$ cat config.mk
export PLATFORM = asap7
export DESIGN_NAME = switchbox_cfg_loader
export DESIGN_NICKNAME = d
export VERILOG_FILES = /design/src/rtl/switchbox_pkg.sv /design/src/rtl/cfg_word_deser.sv /design/src/rtl/switchbox_cfg_loader.sv
export SDC_FILE = /design/constraint.sdc
export NUM_CORES = 1
export LEC_CHECK = 0
export BUFFER_PORTS_ARGS = -buffer_cell BUFx2_ASAP7_75t_R
export CAP_MARGIN = 20
export CORE_MARGIN = 1.2
export CORE_UTILIZATION = 45
export CORNER = TC
export CTS_BUF_LIST = BUFx4_ASAP7_75t_R
export CTS_CLUSTER_DIAMETER = 15
export CTS_CLUSTER_SIZE = 12
export DETAILED_ROUTE_END_ITERATION = 8
export PLACE_DENSITY_LB_ADDON = 0.1
export SKIP_LAST_GASP = 1
export SYNTH_ARGS = -nofsm -noshare
export SYNTH_HDL_FRONTEND = slang
export SYNTH_SLANG_ARGS = --single-unit
$ cat constraint.sdc
# times in ps, capacitances in fF
create_clock -name clk -period 450 [get_ports clk]
set_clock_uncertainty 10 [all_clocks]
set_input_delay 67.5 -clock clk [delete_from_list [all_inputs] [get_ports clk]]
set_output_delay 67.5 -clock clk [all_outputs]
set_load 2 [all_outputs]
$ cat src/rtl/switchbox_pkg.sv
// Shared definitions for the switch-box configuration path: geometry, side codes,
// address map bases and the loader state encoding.
package switchbox_pkg;

    localparam int N_TB      = 5;
    localparam int N_LR      = 4;
    localparam int WORD_W    = 6;
    localparam int NUM_WORDS = 2*N_TB + 2*N_LR;
    localparam int ADDR_W    = 5;

    localparam logic [7:0] SYNC = 8'hA5;

    localparam logic [2:0] SIDE_NONE   = 3'd0;
    localparam logic [2:0] SIDE_TOP    = 3'd1;
    localparam logic [2:0] SIDE_RIGHT  = 3'd2;
    localparam logic [2:0] SIDE_BOTTOM = 3'd3;
    localparam logic [2:0] SIDE_LEFT   = 3'd4;

    localparam int TOP_BASE    = 0;
    localparam int BOTTOM_BASE = 5;
    localparam int LEFT_BASE   = 10;
    localparam int RIGHT_BASE  = 14;

    typedef enum logic [2:0] {
        ST_HUNT,
        ST_LOAD,
        ST_CSUM,
        ST_EVAL,
        ST_COMMIT,
        ST_DONE
    } loader_state_e;

    // Side codes above SIDE_LEFT have no meaning in the switch box.
    function automatic logic side_illegal(input logic [WORD_W-1:0] word);
        return word[2:0] > SIDE_LEFT;
    endfunction

endpackage

$ cat src/rtl/cfg_word_deser.sv
// Serial-to-word assembler: counts bits and words, emits each completed word
// combinationally together with the bit that completes it.
module cfg_word_deser
    import switchbox_pkg::*;
(
    input  logic              clk,
    input  logic              rst,
    input  logic              clr_i,
    input  logic              bit_valid_i,
    input  logic              bit_i,
    output logic              word_valid_o,
    output logic [WORD_W-1:0] word_o,
    output logic [ADDR_W-1:0] word_idx_o,
    output logic              last_bit_o
);

    logic [2:0]        bit_cnt_q,  bit_cnt_d;
    logic [ADDR_W-1:0] word_cnt_q, word_cnt_d;
    logic [WORD_W-2:0] shift_q,    shift_d;
    logic              word_end;
    logic              last_word;

    assign word_end     = (bit_cnt_q == 3'(WORD_W-1));
    assign last_word    = (word_cnt_q == ADDR_W'(NUM_WORDS-1));
    assign word_valid_o = bit_valid_i && !clr_i && word_end;
    assign word_o       = {shift_q, bit_i};
    assign word_idx_o   = word_cnt_q;
    assign last_bit_o   = word_valid_o && last_word;

    always_comb begin
        bit_cnt_d  = bit_cnt_q;
        word_cnt_d = word_cnt_q;
        shift_d    = shift_q;
        if (clr_i) begin
            bit_cnt_d  = '0;
            word_cnt_d = '0;
            shift_d    = '0;
        end else if (bit_valid_i) begin
            shift_d = {shift_q[WORD_W-3:0], bit_i};
            if (word_end) begin
                bit_cnt_d  = '0;
                word_cnt_d = last_word ? '0 : word_cnt_q + 1'b1;
            end else begin
                bit_cnt_d = bit_cnt_q + 1'b1;
            end
        end
    end

    always_ff @(posedge clk) begin
        if (rst) begin
            bit_cnt_q  <= '0;
            word_cnt_q <= '0;
            shift_q    <= '0;
        end else begin
            bit_cnt_q  <= bit_cnt_d;
            word_cnt_q <= word_cnt_d;
            shift_q    <= shift_d;
        end
    end

endmodule

$ cat src/rtl/switchbox_cfg_loader.sv
// Switch-box configuration loader: hunts for sync, stages a full frame, checks it,
// then commits all route words in one burst or rejects the whole frame.
//
// state     | meaning
// ST_HUNT   | shifting bits looking for the sync byte
// ST_LOAD   | receiving the 18 route words into staging
// ST_CSUM   | receiving the 6-bit checksum
// ST_EVAL   | one-cycle accept/reject decision
// ST_COMMIT | writing staged words to addresses 0..17
// ST_DONE   | commit-complete pulse
module switchbox_cfg_loader
    import switchbox_pkg::*;
(
    input  logic              clk,
    input  logic              rst,
    input  logic              ser_din,
    input  logic              ser_valid,
    output logic              ser_ready,
    output logic              cfg_we,
    output logic [ADDR_W-1:0] cfg_addr,
    output logic [WORD_W-1:0] cfg_data,
    output logic              cfg_busy,
    output logic              cfg_done,
    output logic              cfg_err
);

    loader_state_e     state_q,   state_d;
    logic [7:0]        sync_q,    sync_d;
    logic [WORD_W-1:0] csum_q,    csum_d;
    logic [WORD_W-1:0] rx_csum_q, rx_csum_d;
    logic              illegal_q, illegal_d;
    logic [ADDR_W-1:0] addr_q,    addr_d;
    logic [WORD_W-1:0] stage_q [NUM_WORDS];

    logic              in_frame;
    logic              accept;
    logic              word_valid;
    logic [WORD_W-1:0] word;
    logic [ADDR_W-1:0] word_idx;
    logic              last_bit;

    assign in_frame  = (state_q == ST_LOAD) || (state_q == ST_CSUM);
    assign ser_ready = !rst && ((state_q == ST_HUNT) || in_frame);
    assign accept    = ser_valid && ser_ready;
    assign cfg_busy  = (state_q != ST_HUNT);

    cfg_word_deser u_deser (
        .clk          (clk),
        .rst          (rst),
        .clr_i        (!in_frame),
        .bit_valid_i  (accept),
        .bit_i        (ser_din),
        .word_valid_o (word_valid),
        .word_o       (word),
        .word_idx_o   (word_idx),
        .last_bit_o   (last_bit)
    );

    always_comb begin
        state_d   = state_q;
        sync_d    = '0;
        csum_d    = csum_q;
        rx_csum_d = rx_csum_q;
        illegal_d = illegal_q;
        addr_d    = addr_q;
        cfg_we    = 1'b0;
        cfg_addr  = '0;
        cfg_data  = '0;
        cfg_done  = 1'b0;
        cfg_err   = 1'b0;

        case (state_q)
            ST_HUNT: begin
                sync_d    = sync_q;
                csum_d    = '0;
                illegal_d = 1'b0;
                if (accept) begin
                    sync_d = {sync_q[6:0], ser_din};
                    if (sync_d == SYNC) state_d = ST_LOAD;
                end
            end
            ST_LOAD: begin
                if (word_valid) begin
                    csum_d    = csum_q ^ word;
                    illegal_d = illegal_q | side_illegal(word);
                    if (last_bit) state_d = ST_CSUM;
                end
            end
            ST_CSUM: begin
                if (word_valid) begin
                    rx_csum_d = word;
                    state_d   = ST_EVAL;
                end
            end
            ST_EVAL: begin
                addr_d = '0;
                if ((rx_csum_q == csum_q) && !illegal_q) begin
                    state_d = ST_COMMIT;
                end else begin
                    cfg_err = 1'b1;
                    state_d = ST_HUNT;
                end
            end
            ST_COMMIT: begin
                cfg_we   = 1'b1;
                cfg_addr = addr_q;
                cfg_data = stage_q[addr_q];
                addr_d   = addr_q + 1'b1;
                if (addr_q == ADDR_W'(NUM_WORDS-1)) state_d = ST_DONE;
            end
            ST_DONE: begin
                cfg_done = 1'b1;
                state_d  = ST_HUNT;
            end
            default: state_d = ST_HUNT;
        endcase
    end

    always_ff @(posedge clk) begin
        if (rst) begin
            state_q   <= ST_HUNT;
            sync_q    <= '0;
            csum_q    <= '0;
            rx_csum_q <= '0;
            illegal_q <= 1'b0;
            addr_q    <= '0;
        end else begin
            state_q   <= state_d;
            sync_q    <= sync_d;
            csum_q    <= csum_d;
            rx_csum_q <= rx_csum_d;
            illegal_q <= illegal_d;
            addr_q    <= addr_d;
        end
    end

    // Staging holds the frame until it is proven good, so a reject leaves the box untouched.
    always_ff @(posedge clk) begin
        if (rst) begin
            for (int i = 0; i < NUM_WORDS; i++) stage_q[i] <= '0;
        end else if ((state_q == ST_LOAD) && word_valid) begin
            stage_q[word_idx] <= word;
        end
    end

endmodule

$ cat asap7_excerpts/config.mk
# Some lines of asap7/config.mk
# A value set with ?= is a default, which the design's own settings replace.
export DONT_USE_CELLS          = *x1p*_ASAP7* *xp*_ASAP7*
export DONT_USE_CELLS          += SDF* ICG*
export IO_PLACER_H             ?= M4
export IO_PLACER_V             ?= M5
export PLACE_DENSITY ?= 0.60
export MIN_ROUTING_LAYER       ?= M2
export MIN_CLK_ROUTING_LAYER   ?= M4
export MAX_ROUTING_LAYER       ?= M7
$ cat asap7_excerpts/tech.lef
# Some lines of asap7/lef/asap7_tech_1x_201209.lef
LAYER M1
  TYPE ROUTING ;
  DIRECTION VERTICAL ;
  PITCH 0.036 ;
  WIDTH 0.018 ;
END M1
LAYER M2
  TYPE ROUTING ;
  DIRECTION HORIZONTAL ;
  WIDTH 0.018 ;
  PITCH 0.045 0.036 ;
END M2
LAYER M3
  TYPE ROUTING ;
  DIRECTION VERTICAL ;
  PITCH 0.036 ;
  WIDTH 0.018 ;
END M3
LAYER M4
  TYPE ROUTING ;
  DIRECTION HORIZONTAL ;
  PITCH 0.048 ;
  WIDTH 0.024 ;
END M4
LAYER M5
  TYPE ROUTING ;
  DIRECTION VERTICAL ;
  PITCH 0.048 ;
  WIDTH 0.024 ;
END M5
LAYER M6
  TYPE ROUTING ;
  DIRECTION HORIZONTAL ;
  PITCH 0.064 ;
  WIDTH 0.032 ;
END M6
LAYER M7
  TYPE ROUTING ;
  DIRECTION VERTICAL ;
  PITCH 0.064 ;
  WIDTH 0.032 ;
  TYPE ROUTING ;
  DIRECTION VERTICAL ;
END M7
# Some lines of asap7/lef/asap7sc7p5t_28_R_1x_220121a.lef
SITE asap7sc7p5t
  CLASS CORE ;
  SIZE 0.054 BY 0.270 ;
END asap7sc7p5t
$ cat asap7_excerpts/setRC.tcl
# Some lines of asap7/setRC.tcl
# Resistance in kohm and capacitance in fF, per um of wire. Final timing uses extracted values instead.
set_layer_rc -layer M2 -resistance 4.62311E-02 -capacitance 1.84542E-01
set_layer_rc -layer M3 -resistance 3.63251E-02 -capacitance 1.53955E-01
set_layer_rc -layer M4 -resistance 2.03083E-02 -capacitance 1.89434E-01
set_layer_rc -layer M5 -resistance 1.93005E-02 -capacitance 1.71593E-01
set_layer_rc -layer M6 -resistance 1.18619E-02 -capacitance 1.76146E-01
set_layer_rc -layer M7 -resistance 1.25311E-02 -capacitance 1.47030E-01
set_wire_rc -signal -resistance 3.23151E-02 -capacitance 1.73323E-01
set_wire_rc -clock -resistance 5.13971E-02 -capacitance 1.44549E-01
$ cat asap7_excerpts/cells.lib
/* Excerpt of the cell library that the flow read, with its values unchanged. Cells: for some kinds
   of gate, the type with the most instances after synthesis of run 1. Some cells of the worst setup
   path after synthesis of run 1 are included. Some of that path's arcs have their delay table, with
   only the index points near the path's slews and loads. Where several tables fit an arc's edges,
   the slowest sets its delay; tables that set no delay on this path are left out. The other tables
   are samples, cut to their first index points. All files have the units and conditions of the
   first. Other cells, attributes and tables are omitted. */
/* asap7/lib/NLDM/asap7sc7p5t_AO_RVT_TT_nldm_211120.lib.gz */
library (asap7sc7p5t_AO_RVT_TT_nldm_211120) {
  delay_model : table_lookup;
  capacitive_load_unit (1,ff);
  leakage_power_unit : "1pW";
  time_unit : "1ps";
  voltage_unit : "1V";
  nom_temperature : 25;
  nom_voltage : 0.7;
  operating_conditions (PVT_0P7V_25C) {
    process : 1;
    temperature : 25;
    voltage : 0.7;
  }
  lu_table_template (delay_template_7x7_x1) {
    variable_1 : input_net_transition;
    variable_2 : total_output_net_capacitance;
  }
  cell (AO21x1_ASAP7_75t_R) {
    area : 0.08748;
    leakage_power () {
      value : 121.333;
    }
    pin (Y) {
      direction : output;
      function : "(A1 * A2) + (B)";
      max_capacitance : 46.08;
    }
    pin (A1) {
      direction : input;
      capacitance : 0.556025;
    }
    pin (A2) {
      direction : input;
      capacitance : 0.57002;
    }
    pin (B) {
      direction : input;
      capacitance : 0.570737;
    }
  }
  cell (AO33x2_ASAP7_75t_R) {
    area : 0.1458;
    pin (Y) {
      direction : output;
      function : "(A1 * A2 * A3) + (B1 * B2 * B3)";
      max_capacitance : 92.16;
      timing () {
        related_pin : "B1";
        timing_sense : positive_unate;
        timing_type : combinational;
        when : "(A1 * A2 * !A3 * B2 * B3)";
        cell_fall (delay_template_7x7_x1) {
          index_1 ("5, 10, 20");
          index_2 ("1.44, 2.88");
          values ( \
            "37.8861, 42.0638", \
            "39.2148, 43.3715", \
            "42.0579, 46.2213" \
          );
        }
      }
    }
    pin (A1) {
      direction : input;
      capacitance : 0.492687;
    }
    pin (A2) {
      direction : input;
      capacitance : 0.428966;
    }
    pin (A3) {
      direction : input;
      capacitance : 0.462165;
    }
    pin (B1) {
      direction : input;
      capacitance : 0.525446;
    }
    pin (B2) {
      direction : input;
      capacitance : 0.467888;
    }
    pin (B3) {
      direction : input;
      capacitance : 0.489034;
    }
  }
}
/* asap7/lib/NLDM/asap7sc7p5t_INVBUF_RVT_TT_nldm_220122.lib.gz */
library (asap7sc7p5t_INVBUF_RVT_TT_nldm_211120) {
  lu_table_template (delay_template_7x7_x1) {
    variable_1 : input_net_transition;
    variable_2 : total_output_net_capacitance;
  }
  cell (BUFx2_ASAP7_75t_R) {
    area : 0.0729;
    pin (Y) {
      direction : output;
      function : "A";
      max_capacitance : 92.16;
      timing () {
        related_pin : "A";
        timing_sense : positive_unate;
        timing_type : combinational;
        cell_rise (delay_template_7x7_x1) {
          index_1 ("40, 80");
          index_2 ("5.76, 11.52, 23.04");
          values ( \
            "37.1229, 48.6769, 71.4952", \
            "44.615, 56.2311, 79.1033" \
          );
        }
      }
    }
    pin (A) {
      direction : input;
      capacitance : 0.534279;
    }
  }
}
/* asap7/lib/NLDM/asap7sc7p5t_OA_RVT_TT_nldm_211120.lib.gz */
library (asap7sc7p5t_OA_RVT_TT_nldm_211120) {
  lu_table_template (delay_template_7x7_x1) {
    variable_1 : input_net_transition;
    variable_2 : total_output_net_capacitance;
  }
  cell (OA211x2_ASAP7_75t_R) {
    area : 0.11664;
    pin (Y) {
      direction : output;
      function : "(A1 * B * C) + (A2 * B * C)";
      max_capacitance : 92.16;
      timing () {
        related_pin : "B";
        timing_sense : positive_unate;
        timing_type : combinational;
        when : "(A1 * A2 * C)";
        cell_fall (delay_template_7x7_x1) {
          index_1 ("10, 20, 40");
          index_2 ("1.44, 2.88, 5.76");
          values ( \
            "36.8354, 40.8781, 47.2683", \
            "40.1358, 44.159, 50.5925", \
            "47.7278, 51.6978, 58.1822" \
          );
        }
      }
    }
    pin (A1) {
      direction : input;
      capacitance : 0.488092;
    }
    pin (A2) {
      direction : input;
      capacitance : 0.516908;
    }
    pin (B) {
      direction : input;
      capacitance : 0.393812;
    }
    pin (C) {
      direction : input;
      capacitance : 0.404454;
    }
  }
}
/* asap7/lib/NLDM/asap7sc7p5t_SEQ_RVT_TT_nldm_220123.lib */
library (asap7sc7p5t_SEQ_RVT_TT_nldm_220123) {
  lu_table_template (delay_template_7x7) {
    variable_1 : input_net_transition;
    variable_2 : total_output_net_capacitance;
  }
  power_lut_template (passive_power_template_7x1) {
    variable_1 : input_transition_time;
  }
  cell (DFFHQNx1_ASAP7_75t_R) {
    area : 0.2916;
    leakage_power () {
      value : 229.737;
    }
    pin (QN) {
      direction : output;
      function : "IQN";
      max_capacitance : 46.08;
      timing () {
        related_pin : "CLK";
        timing_sense : non_unate;
        timing_type : rising_edge;
        cell_fall (delay_template_7x7) {
          index_1 ("5, 10");
          index_2 ("1.44, 2.88");
          values ( \
            "50.6291, 58.9449", \
            "52.3665, 60.6831" \
          );
        }
      }
    }
    pin (CLK) {
      direction : input;
      capacitance : 0.474736;
      internal_power () {
        when : "(!D * !QN)";
        fall_power (passive_power_template_7x1) {
          index_1 ("5, 10, 20");
          values ( \
            "0.573837, 0.570405, 0.564506" \
          );
        }
      }
    }
    pin (D) {
      direction : input;
      capacitance : 0.558822;
    }
    ff (IQN,IQNN) {
      clocked_on : "CLK";
      next_state : "!D";
    }
  }
}
/* asap7/lib/NLDM/asap7sc7p5t_SIMPLE_RVT_TT_nldm_211120.lib.gz */
library (asap7sc7p5t_SIMPLE_RVT_TT_nldm_211120) {
  lu_table_template (delay_template_7x7_x1) {
    variable_1 : input_net_transition;
    variable_2 : total_output_net_capacitance;
  }
  power_lut_template (power_template_7x7_x1) {
    variable_1 : input_transition_time;
    variable_2 : total_output_net_capacitance;
  }
  cell (NAND2x1_ASAP7_75t_R) {
    area : 0.08748;
    leakage_power () {
      value : 91.2355;
    }
    pin (Y) {
      direction : output;
      function : "(!A) + (!B)";
      max_capacitance : 46.08;
      timing () {
        related_pin : "B";
        timing_sense : negative_unate;
        timing_type : combinational;
        cell_fall (delay_template_7x7_x1) {
          index_1 ("40, 80, 160");
          index_2 ("0.72, 1.44");
          values ( \
            "12.9037, 16.8992", \
            "15.9811, 21.3879", \
            "19.2702, 26.6206" \
          );
        }
      }
      internal_power () {
        related_pin : "B";
        rise_power (power_template_7x7_x1) {
          index_1 ("5, 10, 20");
          index_2 ("0.72, 1.44, 2.88");
          values ( \
            "0.193895, 0.201608, 0.207855", \
            "0.186267, 0.19231, 0.1993", \
            "0.178721, 0.183319, 0.190284" \
          );
        }
      }
    }
    pin (A) {
      direction : input;
      capacitance : 0.990183;
    }
    pin (B) {
      direction : input;
      capacitance : 0.990331;
    }
  }
  cell (OR4x1_ASAP7_75t_R) {
    area : 0.10206;
    pin (Y) {
      direction : output;
      function : "(A) + (B) + (C) + (D)";
      max_capacitance : 46.08;
      timing () {
        related_pin : "D";
        timing_sense : positive_unate;
        timing_type : combinational;
        cell_fall (delay_template_7x7_x1) {
          index_1 ("10, 20, 40");
          index_2 ("0.72, 1.44");
          values ( \
            "37.6846, 41.7428", \
            "39.549, 43.6281", \
            "42.9612, 47.0284" \
          );
        }
      }
    }
    pin (A) {
      direction : input;
      capacitance : 0.596175;
    }
    pin (B) {
      direction : input;
      capacitance : 0.551855;
    }
    pin (C) {
      direction : input;
      capacitance : 0.547777;
    }
    pin (D) {
      direction : input;
      capacitance : 0.567232;
    }
  }
}
Cells and area after synthesis of run 1, for the excerpt's cell types.
Cells by type: DFFHQNx1 (number 238, total area 69.401 µm²); NAND2x1 (number 145, total area 12.685 µm²); AO21x1 (number 109, total area 9.535 µm²); OA211x2 (number 77, total area 8.981 µm²); BUFx2 (number 74, total area 5.395 µm²); OR4x1 (number 14, total area 1.429 µm²); AO33x2 (number 4, total area 0.583 µm²); other types (36) (number 727, total area 70.421 µm²); all cells (number 1388, total area 178.430 µm²).

Cell delays on the worst setup path before layout of run 1. No wires, ideal clock.

Kind: register -> output. Clock arrival at the launching flip-flop: 0.0 ps.

Arc by arc: DFFHQNx1 (timing arc CLK -> QN, edges rise -> fall, input slew 0.0 ps, load capacitance 1.69 fF, cell delay 50.3 ps); INVx1 (timing arc A -> Y, edges fall -> rise, input slew 26.7 ps, load capacitance 8.52 fF, cell delay 45.8 ps); BUFx2 (timing arc A -> Y, edges rise -> rise, input slew 77.5 ps, load capacitance 9.82 fF, cell delay 52.3 ps); NAND2x1 (timing arc B -> Y, edges rise -> fall, input slew 47.4 ps, load capacitance 0.53 fF, cell delay 12.3 ps); AO33x2 (timing arc B1 -> Y, edges fall -> fall, input slew 14.6 ps, load capacitance 0.57 fF, cell delay 38.0 ps); OR4x1 (timing arc D -> Y, edges fall -> fall, input slew 12.5 ps, load capacitance 0.39 fF, cell delay 36.3 ps); OA211x2 (timing arc B -> Y, edges fall -> fall, input slew 11.8 ps, load capacitance 2.00 fF, cell delay 39.0 ps).

Arrival: 274.1 ps. Required time: 372.5 ps. Slack: 98.4 ps.

==> results of run 1 <==
registers in the layout, indices dropped and copies added, names as in the netlist, 5 cells and up, named ones only:
register            cells
u_deser.word_idx_o      5
sync_q                  7
u_deser.shift_q         5
stage_q               192
addr_q                  5
csum_q                  6
rx_csum_q               6
path summary, 6_finish.rpt:
path | endpoint | depth (start not counted) | slack, ps
min | stage_q[16][0] | 3 | 7
min reg2reg | stage_q[16][4] | 1 | 41
max reg2reg | stage_q[2][1] | 6 | 48
max | cfg_data[2] | 8 | -33
power by group through the flow:
stage	sequential (mW)	clock [mW]	combinational, mW
detailed placement	0.665	0	0.0555
floorplan	0.663	0	0.0515
CTS	0.638	0.330	0.0558
finish	0.638	0.326	0.0559
global route	0.638	0.349	0.0585
global placement	0.665	0	0.0555
timing repair:
item / 4_1_cts / 5_1_grt
hold endpoints to repair: 8 / 0
endpoints found under the setup margin: 10 / 10
hold buffers: 1 / 0
setup buffers: 4 / 1
pin swaps: 5 / 5
cloned: 7 / 2
gates resized for setup: 45 / 4
layer usage:
metal	global-route usage [%]	vias up	share of wire, %
M7	0	-	0
M6	0	0	0
M5	1.48	0	2.0
M4	1.54	47	6.5
M3	19.8	580	48
M2	26.2	7000	44
M1	-	4762	-
metrics by stage:
step / TNS, ps / power, mW / cells / setup slack (ps)
3_3_place_gp: 0 / 0.720 / 1482 / 44.3
5_1_grt: -262 / 1.05 / 1529 / -46.9
3_5_place_dp: 0 / 0.720 / 1482 / 43.4
4_1_cts: -184 / 1.02 / 1526 / -33.9
2_1_floorplan: 0 / 0.714 / 1388 / 98.4
6_report: -177 / 1.02 / 1529 / -32.8
cells by family (layout without fill, tap and decap cells):
group | Yosys count | count (layout) | share of synthesized area (%)
AO/OA/AOI/OAI | 405 | 405 | 24.4
AND/OR/NAND/NOR | 515 | 515 | 27.6
XOR/XNOR | 16 | 16 | 1.44
buffers and inverters | 214 | 209 | 7.73
flip-flops | 238 | 238 | 38.9
cells in the final DEF (no fill, tap or decap), types with 17 or more instances in the layout:
cell,synthesis,final
NAND2x1,145,145
BUFx3,28,31
OR3x1,54,54
AND2x2,26,25
AND3x1,98,98
BUFx4,0,32
AO21x1,109,109
OA211x2,77,77
AO21x2,47,47
OAI21x1,34,34
AOI21x1,19,19
INVx1,101,98
DFFHQNx1,238,237
OR2x2,21,21
NOR3x1,18,18
OA21x2,89,89
NOR2x1,93,92
BUFx2,74,17
cell type report:
type / count / area, µm² / area share (%)
Multi-Input combinational cell: 936 / 95.4 / 51.4
Tap cell: 146 / 4.26 / 2.29
Timing Repair Buffer: 74 / 8.63 / 4.65
Clock buffer: 31 / 3.16 / 1.70
Inverter: 103 / 4.68 / 2.52
Clock inverter: 1 / 0.0583 / 0.0314
Sequential cell: 238 / 69.4 / 37.4
critical path: stages, from the launching register on:
cell	delay, ps
DFFHQNx3	75
BUFx6f	29
BUFx12f	24
NAND2x1	12
OA211x2	36
OA211x2	32
OR3x1	33
OA211x2	36
BUFx6f	20
==> key figures, run 1 <==
Clocking
  – CTS max path bufs: 3
  – Clock sinks: 238
  – Later-pin clock latency in the skew report: 98 ps
  – TritonCTS Buffers: 23
  – Htree depth: 1
  – CTS clk-pin slew, worst paths: 29 ps
  – Clk root buf: BUFx4
  – CTS tree: done

Pwr
  – Sequential power share: 62.6%
  – Gate power share: 5.5%
  – Leakage power: 193 nW
  – Switching share of total power: 23.9%
  – Worst VDD drop: 0.00145 V
  – PwrDens: 5490 nW/µm²
  – Clk network pwr share: 31.9%
  – Switch Pwr: 0.244 mW
  – P_int: 0.775 mW

STA
  – PnR worst setup slack: -32.8 ps
  – Fmax: 2070 MHz
  – Final Critical Period: 483 ps
  – Period utilization: 107%
  – Slew HR: 13.0%
  – Final-report hold violation count: 0
  – RSZ-0062 raised after global routing: yes
  – Max-slew violation count: 0
  – Worst Hold Margin: 6.81 ps
  – Final setup fails: 6
  – Worst-margin pin slew: 278 ps

Drt
  – Post-route DRC: 0
  – Post-route ant nets: 0
  – DRT M2 WL: 1.87 mm
  – M4 WL: 281 µm
  – Via Count: 12400
  – M3 wire len: 2.06 mm
  – Drt total wl: 4.30 mm
  – Number of DRC markers in iteration 0: 275
  – Via density: 8.10
  – Routed wire per std cell: 2.81 µm
  – First-pass DRT Iterations: 4

Layout
  – Final Util: 47.5%
  – Fill cell count: 2056
  – Share of layout cells above drive strength 1: 30.2%
  – Final #Nets: 1380
  – Ant. Diodes: 0
  – Post-Layout Inst Area: 186 µm²
  – Layout area overhead: 4.00%

Synth
  – Top FF cell, synth: DFFHQNx1
  – Synth Register Bits: 238
  – Mean Syn Cell Area: 0.129 µm²
  – Count leader, synth: DFFHQNx1
  – Post-Syn Area: 178 µm²
  – Gate Count Post-Synth: 1388
  – Sequential area share after synthesis: 38.9%
  – Yosys Warn Count: 1
  – Leading area contributor after synthesis: DFFHQNx1
  – Commonest cells post-synth: DFFHQNx1 (238), NAND2x1 (145), AO21x1 (109)
  – Yosys top cell area share: 38.9%
  – Syn nets: 1392
  – Dominant cells by area after synthesis: DFFHQNx1 (39%), NAND2x1 (7.1%), AO21x1 (5.3%)
  – Distinct cell type count after synthesis: 43
  – Ys async rst share: 0%

Placement
  – HPWL after DPL: 2.82 mm
  – Area after DPL: 179 µm²
  – Port bufs: 19
  – GP Congestion: 0.565

Worst setup path
  – CP Class: reg2out
  – CP endpoint kind: primary output
  – Type of origin of the critical path: register
  – CP max FO: 12
  – Worst r2r src: state_q[0]
  – Critical Path AT: 405 ps
  – Worst EP required: 373 ps

Floorplanning
  – Die Y-Extent: 22.3 µm
  – Die X: 22.3 µm
  – Io pins: 20
  – Core area: 391 µm²
  – Initial Util: 45.7%
  – Die Footprint: 498 µm²
  – Cell row count: 73

Hold path
  – Hold WC Path Type: in2reg
  – Min-delay src: ser_din

GRT
  – GRT Total Usage: 10.1%
  – Largest net degree at the start of global routing: 90
  – Total gr overflow: 0
  – First-pass GRT wire length: 6.43 mm
  – Vias in the first global route: 10900

Run status
  – Failing checks: setup timing
  – Outcome: complete, but fails checks

Job
  – Max-capacitance violation count: 0
(Power assumes the default switching activity.)
==> run 2, diff against run 1 <==
--- a/config.mk
+++ b/config.mk
@@ -5,6 +5,7 @@
 export SDC_FILE = /design/constraint.sdc
 export NUM_CORES = 1
 export LEC_CHECK = 0
+export ABC_AREA = 1
 export BUFFER_PORTS_ARGS = -buffer_cell BUFx2_ASAP7_75t_R
 export CAP_MARGIN = 20
 export CORE_MARGIN = 1.2
@@ -12,9 +13,8 @@
 export CORNER = TC
 export CTS_BUF_LIST = BUFx4_ASAP7_75t_R
 export CTS_CLUSTER_DIAMETER = 15
-export CTS_CLUSTER_SIZE = 12
 export DETAILED_ROUTE_END_ITERATION = 8
-export PLACE_DENSITY_LB_ADDON = 0.1
+export PLACE_DENSITY_LB_ADDON = 0.12
 export SKIP_LAST_GASP = 1
 export SYNTH_ARGS = -nofsm -noshare
 export SYNTH_HDL_FRONTEND = slang
==> run 2 against run 1 <==
  * The flow still finishes with violations (setup timing)
  * Utilization rose by 0.77 points
  * Worst setup slack better by 12 ps
  * Routed wire length fell by 6.6%
  * Global-route usage down 0.64 points
  * Count of clock-buffer cells in the layout grew 31
  * Critical path depth up 2
  * Non-clock buffer count decreased by 5
  * First-iteration DRC count down 11%
  * Critical path type unchanged
==> key figures, run 2 <==
Worst setup path
  – Worst EP required: 373 ps
  – Type of origin of the critical path: register
  – Family with the most delay on the worst path: compound AO/OA/AOI/OAI gates
  – CP endpoint kind: primary output
  – WP buf/inv: 3
  – Slowest cell on the critical path: DFFHQNx3
  – CP Class: reg2out
  – Critical path cell sequence: INVx5 > BUFx12f > AO21x1 > AO21x1 > NAND2x1 > OAI21x1 > NOR2x1 > OAI21x1 > AOI21x1 > BUFx3
  – Max incr delay on CP: 81 ps
  – Critical Path AT: 394 ps
  – CP max FO: 16

Drt
  – Drt total wl: 4.02 mm
  – Routed wire per std cell: 2.58 µm
  – Via Count: 12100
  – Via density: 7.79
  – First-pass DRT Iterations: 4
  – Number of DRC markers in iteration 0: 244
  – Post-route DRC: 0
  – Post-route ant nets: 0

Synth
  – Post-Syn Area: 183 µm²
  – Gate Count Post-Synth: 1365
  – Sequential area share after synthesis: 37.9%
  – Mean Syn Cell Area: 0.134 µm²
  – Commonest cells post-synth: DFFHQNx1 (238), AO21x1 (199), OAI21x1 (146)
  – Distinct cell type count after synthesis: 34
  – Count leader, synth: DFFHQNx1
  – Top FF cell, synth: DFFHQNx1
  – Synth Register Bits: 238
  – Yosys top cell area share: 37.9%
  – Dominant cells by area after synthesis: DFFHQNx1 (38%), AO21x1 (9.5%), OAI21x1 (9.3%)
  – Ys async rst share: 0%
  – Yosys Warn Count: 1
  – Syn nets: 1369
  – Leading area contributor after synthesis: DFFHQNx1

Floorplanning
  – Io pins: 20
  – Cell row count: 74
  – Core area: 401 µm²
  – Initial Util: 45.6%
  – Die X: 22.6 µm
  – Die Y-Extent: 22.6 µm
  – Die Footprint: 509 µm²

Layout
  – Max FFs per register: 192
  – Biggest register: stage_q
  – Ant. Diodes: 0
  – Share of layout cells above drive strength 1: 24.1%
  – Final Util: 48.3%
  – Final #Nets: 1381
  – Layout Cells excl Fill: 1556
  – Commonest cells after routing, fill and taps aside: DFFHQNx1 (237), AO21x1 (199), OAI21x1 (146), NOR2x1 (107), OA21x2 (102)
  – Commonest non-fill, non-tap cell in the layout: DFFHQNx1
  – Leading registers by flop count: stage_q x192, sync_q x7
  – Layout area overhead: 5.88%

Clocking
  – Clk root buf: BUFx4
  – TritonCTS Buffers: 44
  – CTS max path bufs: 3
  – Later-pin clock latency in the skew report: 99 ps
  – CTS tree: done
  – Clock sinks: 238
  – CTS clk-pin slew, worst paths: 19 ps
  – Htree depth: 2

STA
  – Worst-margin pin slew: 183 ps
  – Worst Hold Margin: 14.5 ps
  – Fmax: 2120 MHz
  – Final Critical Period: 471 ps
  – Max-slew violation count: 0
  – Final-report hold violation count: 0
  – Final setup fails: 6
  – Slew HR: 42.7%
  – RSZ-0062 raised after global routing: yes
  – Period utilization: 105%
  – PnR worst setup slack: -21.0 ps

GRT
  – Largest net degree at the start of global routing: 49
  – Vias in the first global route: 10800
  – Total gr overflow: 0
  – First-pass GRT wire length: 6.09 mm
  – GRT Total Usage: 9.46%

Placement
  – HPWL after DPL: 2.58 mm
  – Dpl cells: 1467
  – Port bufs: 19
  – GP Congestion: 0.558
  – Dpl ws: -11.1 ps

Hold path
  – Hold WC Path Type: in2reg

Run status
  – Failing checks: setup timing
  – Outcome: complete, but fails checks

Pwr
  – PwrDens: 6170 nW/µm²
  – Tot Pwr: 1.20 mW
  – Leakage power: 192 nW
  – Worst VDD drop: 0.00171 V

Job
  – Max-capacitance violation count: 0
## run 2: changes by cell type in the layout (fill, tap and decap cells not counted), moves of 27 or more
cell and delta:
AO21x1 +90, NAND3x1 +52, NAND2x1 -50, AOI21x1 +27
BUFx4 +30, INVx1 -40, OR3x1 -38, NOR3x1 +31
AND3x1 -65, AND2x2 +28, OAI21x1 +112, OA211x2 -72
AO21x2 -47
## run 2: stage by stage
step | area (µm²) | TNS (ps)
floorplan | 183 | 0
global placement | 184 | -12.5
detailed placement | 184 | -246
CTS | 193 | -140
global route | 194 | -210
finish | 194 | -103
## run 2: final timing paths
path	depth (start not counted)	end	slack [ps]	from
max	10	cfg_data[4]	-21	register
min	2	stage_q[21][0]	14	ser_din
max reg2reg	10	stage_q[2][5]	17	state_q[0]
min reg2reg	1	stage_q[7][1]	41	stage_q[7][1]
## run 2: logic make-up after synthesis
logic type	share of synthesized area, %
compound gates	29.6
buf+inv	6.41
simple gates	25.5
flops	37.9
xor+xnor	0.526
## run 2: cell type report
class	count	area [µm²]
clock buffers	62	6.33
clock inverters	15	0.904
fillers	2050	208
inverters	67	3.12
multi-input cells	957	102
flip-flops and latches	238	69.4
well taps	148	4.32
repair buffers	69	7.79
## run 2: metal layers
metal  wire length (µm)  vias up  track usage, %
M1                    -     4693               -
M2                 1800     6861            24.5
M3                 1860      498            17.8
M4                  293       68            2.35
M5                   70        0            1.50
M6                    0        0               0
M7                    0        -               0
## run 2: repair_timing
item,CTS,global route
cloned,2,1
pin swaps,2,4
setup buffers,3,4
gates resized for setup,26,8
hold endpoints to repair,0,2
endpoints found under the setup margin,47,18
hold buffers,0,2
## run 2: worst reg2reg max path: stages (launching register included)
cell and delay, ps:
DFFHQNx1 70, INVx2 24, AOI211x1 40, NAND3x2 41, NOR2x2 25, AND2x4 42, INVx1 20, BUFx5 40
NOR2x2 72, NAND2x1 24, OAI21x1 14
## run 2: power by group
part	internal, mW	switching, mW	total, mW
registers	0.632	0.00503	0.637
logic	0.0205	0.0431	0.0638
clock network	0.252	0.243	0.495
total	0.905	0.291	1.20
==> run 3, diff against run 2 <==
--- a/config.mk
+++ b/config.mk
@@ -8,7 +8,6 @@
 export ABC_AREA = 1
 export BUFFER_PORTS_ARGS = -buffer_cell BUFx2_ASAP7_75t_R
 export CAP_MARGIN = 20
-export CORE_MARGIN = 1.2
 export CORE_UTILIZATION = 45
 export CORNER = TC
 export CTS_BUF_LIST = BUFx4_ASAP7_75t_R
==> constraint.sdc (replaced) <==
# times in ps, capacitances in fF
create_clock -name clk -period 390 [get_ports clk]
set_clock_uncertainty 10 [all_clocks]
set_input_delay 58.5 -clock clk [delete_from_list [all_inputs] [get_ports clk]]
set_output_delay 58.5 -clock clk [all_outputs]
set_load 2 [all_outputs]
==> run 3 against run 2 <==
  * The flow still finishes with violations (setup timing)
  * Sequential share of layout area is 1.1 points lower
  * Critical path depth is the same
  * Worst setup slack worse by 54 ps
  * Cell count up 2.6%
  * Via count up 2.1%
  * Design area is 3.1% higher
==> key figures, run 3 (synthesis results as in run 2) <==
Placement
  – GP Congestion: 0.564
  – Dpl ws: 14.6 ps
  – Area after DPL: 188 µm²
  – Dpl cells: 1494
  – HPWL after DPL: 2.66 mm
  – Port bufs: 19

Clocking
  – Clock sinks: 238
  – CTS max path bufs: 3
  – Later-pin clock latency in the skew report: 99 ps
  – Htree depth: 2
  – CTS clk-pin slew, worst paths: 18 ps
  – TritonCTS Buffers: 44
  – CTS tree: done
  – Clk root buf: BUFx4

Run status
  – Outcome: complete, but fails checks
  – Failing checks: setup timing

GRT
  – First-pass GRT wire length: 6.31 mm
  – Total gr overflow: 0
  – Vias in the first global route: 11000
  – GRT Total Usage: 10.4%
  – Largest net degree at the start of global routing: 40

Worst setup path
  – Family with the most delay on the worst path: compound AO/OA/AOI/OAI gates
  – Critical path cell sequence: BUFx12f > BUFx24 > AO21x1 > AO21x1 > NAND2x1 > OAI21x1 > NOR2x1 > OAI21x1 > AOI21x1 > BUFx3
  – Max incr delay on CP: 73 ps
  – Critical Path AT: 397 ps
  – CP max FO: 8
  – CP endpoint kind: primary output
  – WP buf/inv: 3
  – CP Class: reg2out
  – Reg-to-reg setup timing slack: 13 ps
  – Type of origin of the critical path: register
  – Slowest cell on the critical path: DFFHQNx3
  – Worst EP required: 322 ps

Floorplanning
  – Initial Util: 45.6%
  – Die X: 22.2 µm
  – Core area: 401 µm²
  – Io pins: 20
  – Die Footprint: 491 µm²
  – Die Y-Extent: 22.2 µm
  – Cell row count: 74

Layout
  – Share of layout cells above drive strength 1: 26.2%
  – Commonest non-fill, non-tap cell in the layout: DFFHQNx1
  – Biggest register: stage_q
  – Final Util: 49.8%
  – Ant. Diodes: 0
  – Area of the multi-input gates: 102 µm²
  – Commonest cells after routing, fill and taps aside: DFFHQNx1 (237), AO21x1 (199), OAI21x1 (146), NOR2x1 (107), OA21x2 (102)
  – Layout area overhead: 9.17%
  – Final #Nets: 1421
  – Max FFs per register: 192
  – Register Area: 69.4 µm²
  – Post-Layout Inst Area: 200 µm²
  – Layout Cells excl Fill: 1596
  – Leading registers by flop count: stage_q x192, sync_q x7
  – Fill cell count: 2059

STA
  – Slew HR: 53.2%
  – Final Critical Period: 465 ps
  – Worst-margin pin slew: 150 ps
  – Fmax: 2150 MHz
  – Final-report hold violation count: 0
  – Final setup fails: 6
  – PnR worst setup slack: -75.2 ps
  – RSZ-0062 raised after global routing: yes
  – Max-slew violation count: 0
  – Period utilization: 119%

Drt
  – Number of DRC markers in iteration 0: 188
  – Post-route ant nets: 0
  – Routed wire per std cell: 2.65 µm
  – Post-route DRC: 0
  – Via Count: 12400
  – Via density: 7.76
  – First-pass DRT Iterations: 4
  – Drt total wl: 4.23 mm

Pwr
  – Leakage power: 208 nW
  – Tot Pwr: 1.40 mW
  – Worst VDD drop: 0.00232 V
  – PwrDens: 7010 nW/µm²

Job
  – Max-capacitance violation count: 0

Hold path
  – Hold WC Path Type: in2reg
## run 3: cell types whose count changed in the layout (fill, tap and decap cells not counted), moves of 2 or more
| cell | previous run | this run |
|---|---|---|
| BUFx10 | 0 | 2 |
| BUFx12f | 4 | 7 |
| BUFx16f | 1 | 3 |
| BUFx2 | 18 | 16 |
| BUFx3 | 27 | 50 |
| BUFx4 | 62 | 68 |
| BUFx4f | 0 | 2 |
| BUFx6f | 18 | 25 |
| BUFx8 | 0 | 2 |
| INVx2 | 21 | 16 |
## run 3: timing repair
action,CTS,global route
endpoints found under the setup margin,6,50
setup buffers,3,7
hold buffers,2,1
endpoints found under the hold margin,3,1
resized for setup,28,8
gates cloned,10,3
pin swaps,10,21
## run 3: layout make-up
class | instances | share of cell area (%)
inverters | 67 | 1.58
repair inverters | 1 | 0.0438
well taps | 148 | 2.16
flip-flops and latches | 238 | 34.8
clock inverters | 9 | 0.263
repair buffers | 108 | 6.71
clock buffers | 68 | 3.47
multi-input cells | 957 | 51.0
## run 3: path summary, 6_finish.rpt
kind	startpoint	to	cells past startpoint
setup reg to reg	state_q[1]	stage_q[24][0]	9
hold reg to reg	sync_q[4]	sync_q[5]	1
setup / recovery	register	cfg_data[4]	10
hold / removal	ser_valid	u_deser.bit_cnt_q[0]	4
## run 3: worst reg2reg max path, delay by kind of cell, from the launching register on
family	cells	stage delay (ps)
AO/OA/AOI/OAI	2	92
AND/OR/NAND/NOR	4	118
buffers and inverters	3	91
flip-flops	1	58
## run 3: routing by layer
| layer | GRT usage, % | vias to the layer above | routed length, µm |
|---|---|---|---|
| M1 | - | 4773 | - |
| M6 | 0 | 0 | 0 |
| M4 | 2.21 | 87 | 307 |
| M2 | 26.3 | 7019 | 1840 |
| M3 | 20.0 | 499 | 1980 |
| M5 | 2.21 | 0 | 92 |
| M7 | 0 | - | 0 |
## run 3: where the power goes
part	switching (mW)	leakage [nW]	internal, mW
Combinational	0.0517	148	0.0264
Sequential	0.00487	51.7	0.730
Clock	0.275	8.58	0.313
Total	0.331	208	1.07
## run 3: per-stage QoR
step                TNS, ps  hold WS (ps)
floorplan                 0          39.4
global placement          0          40.8
detailed placement        0          41.1
CTS                    -448         0.985
global route           -548          4.00
finish                 -444          11.5
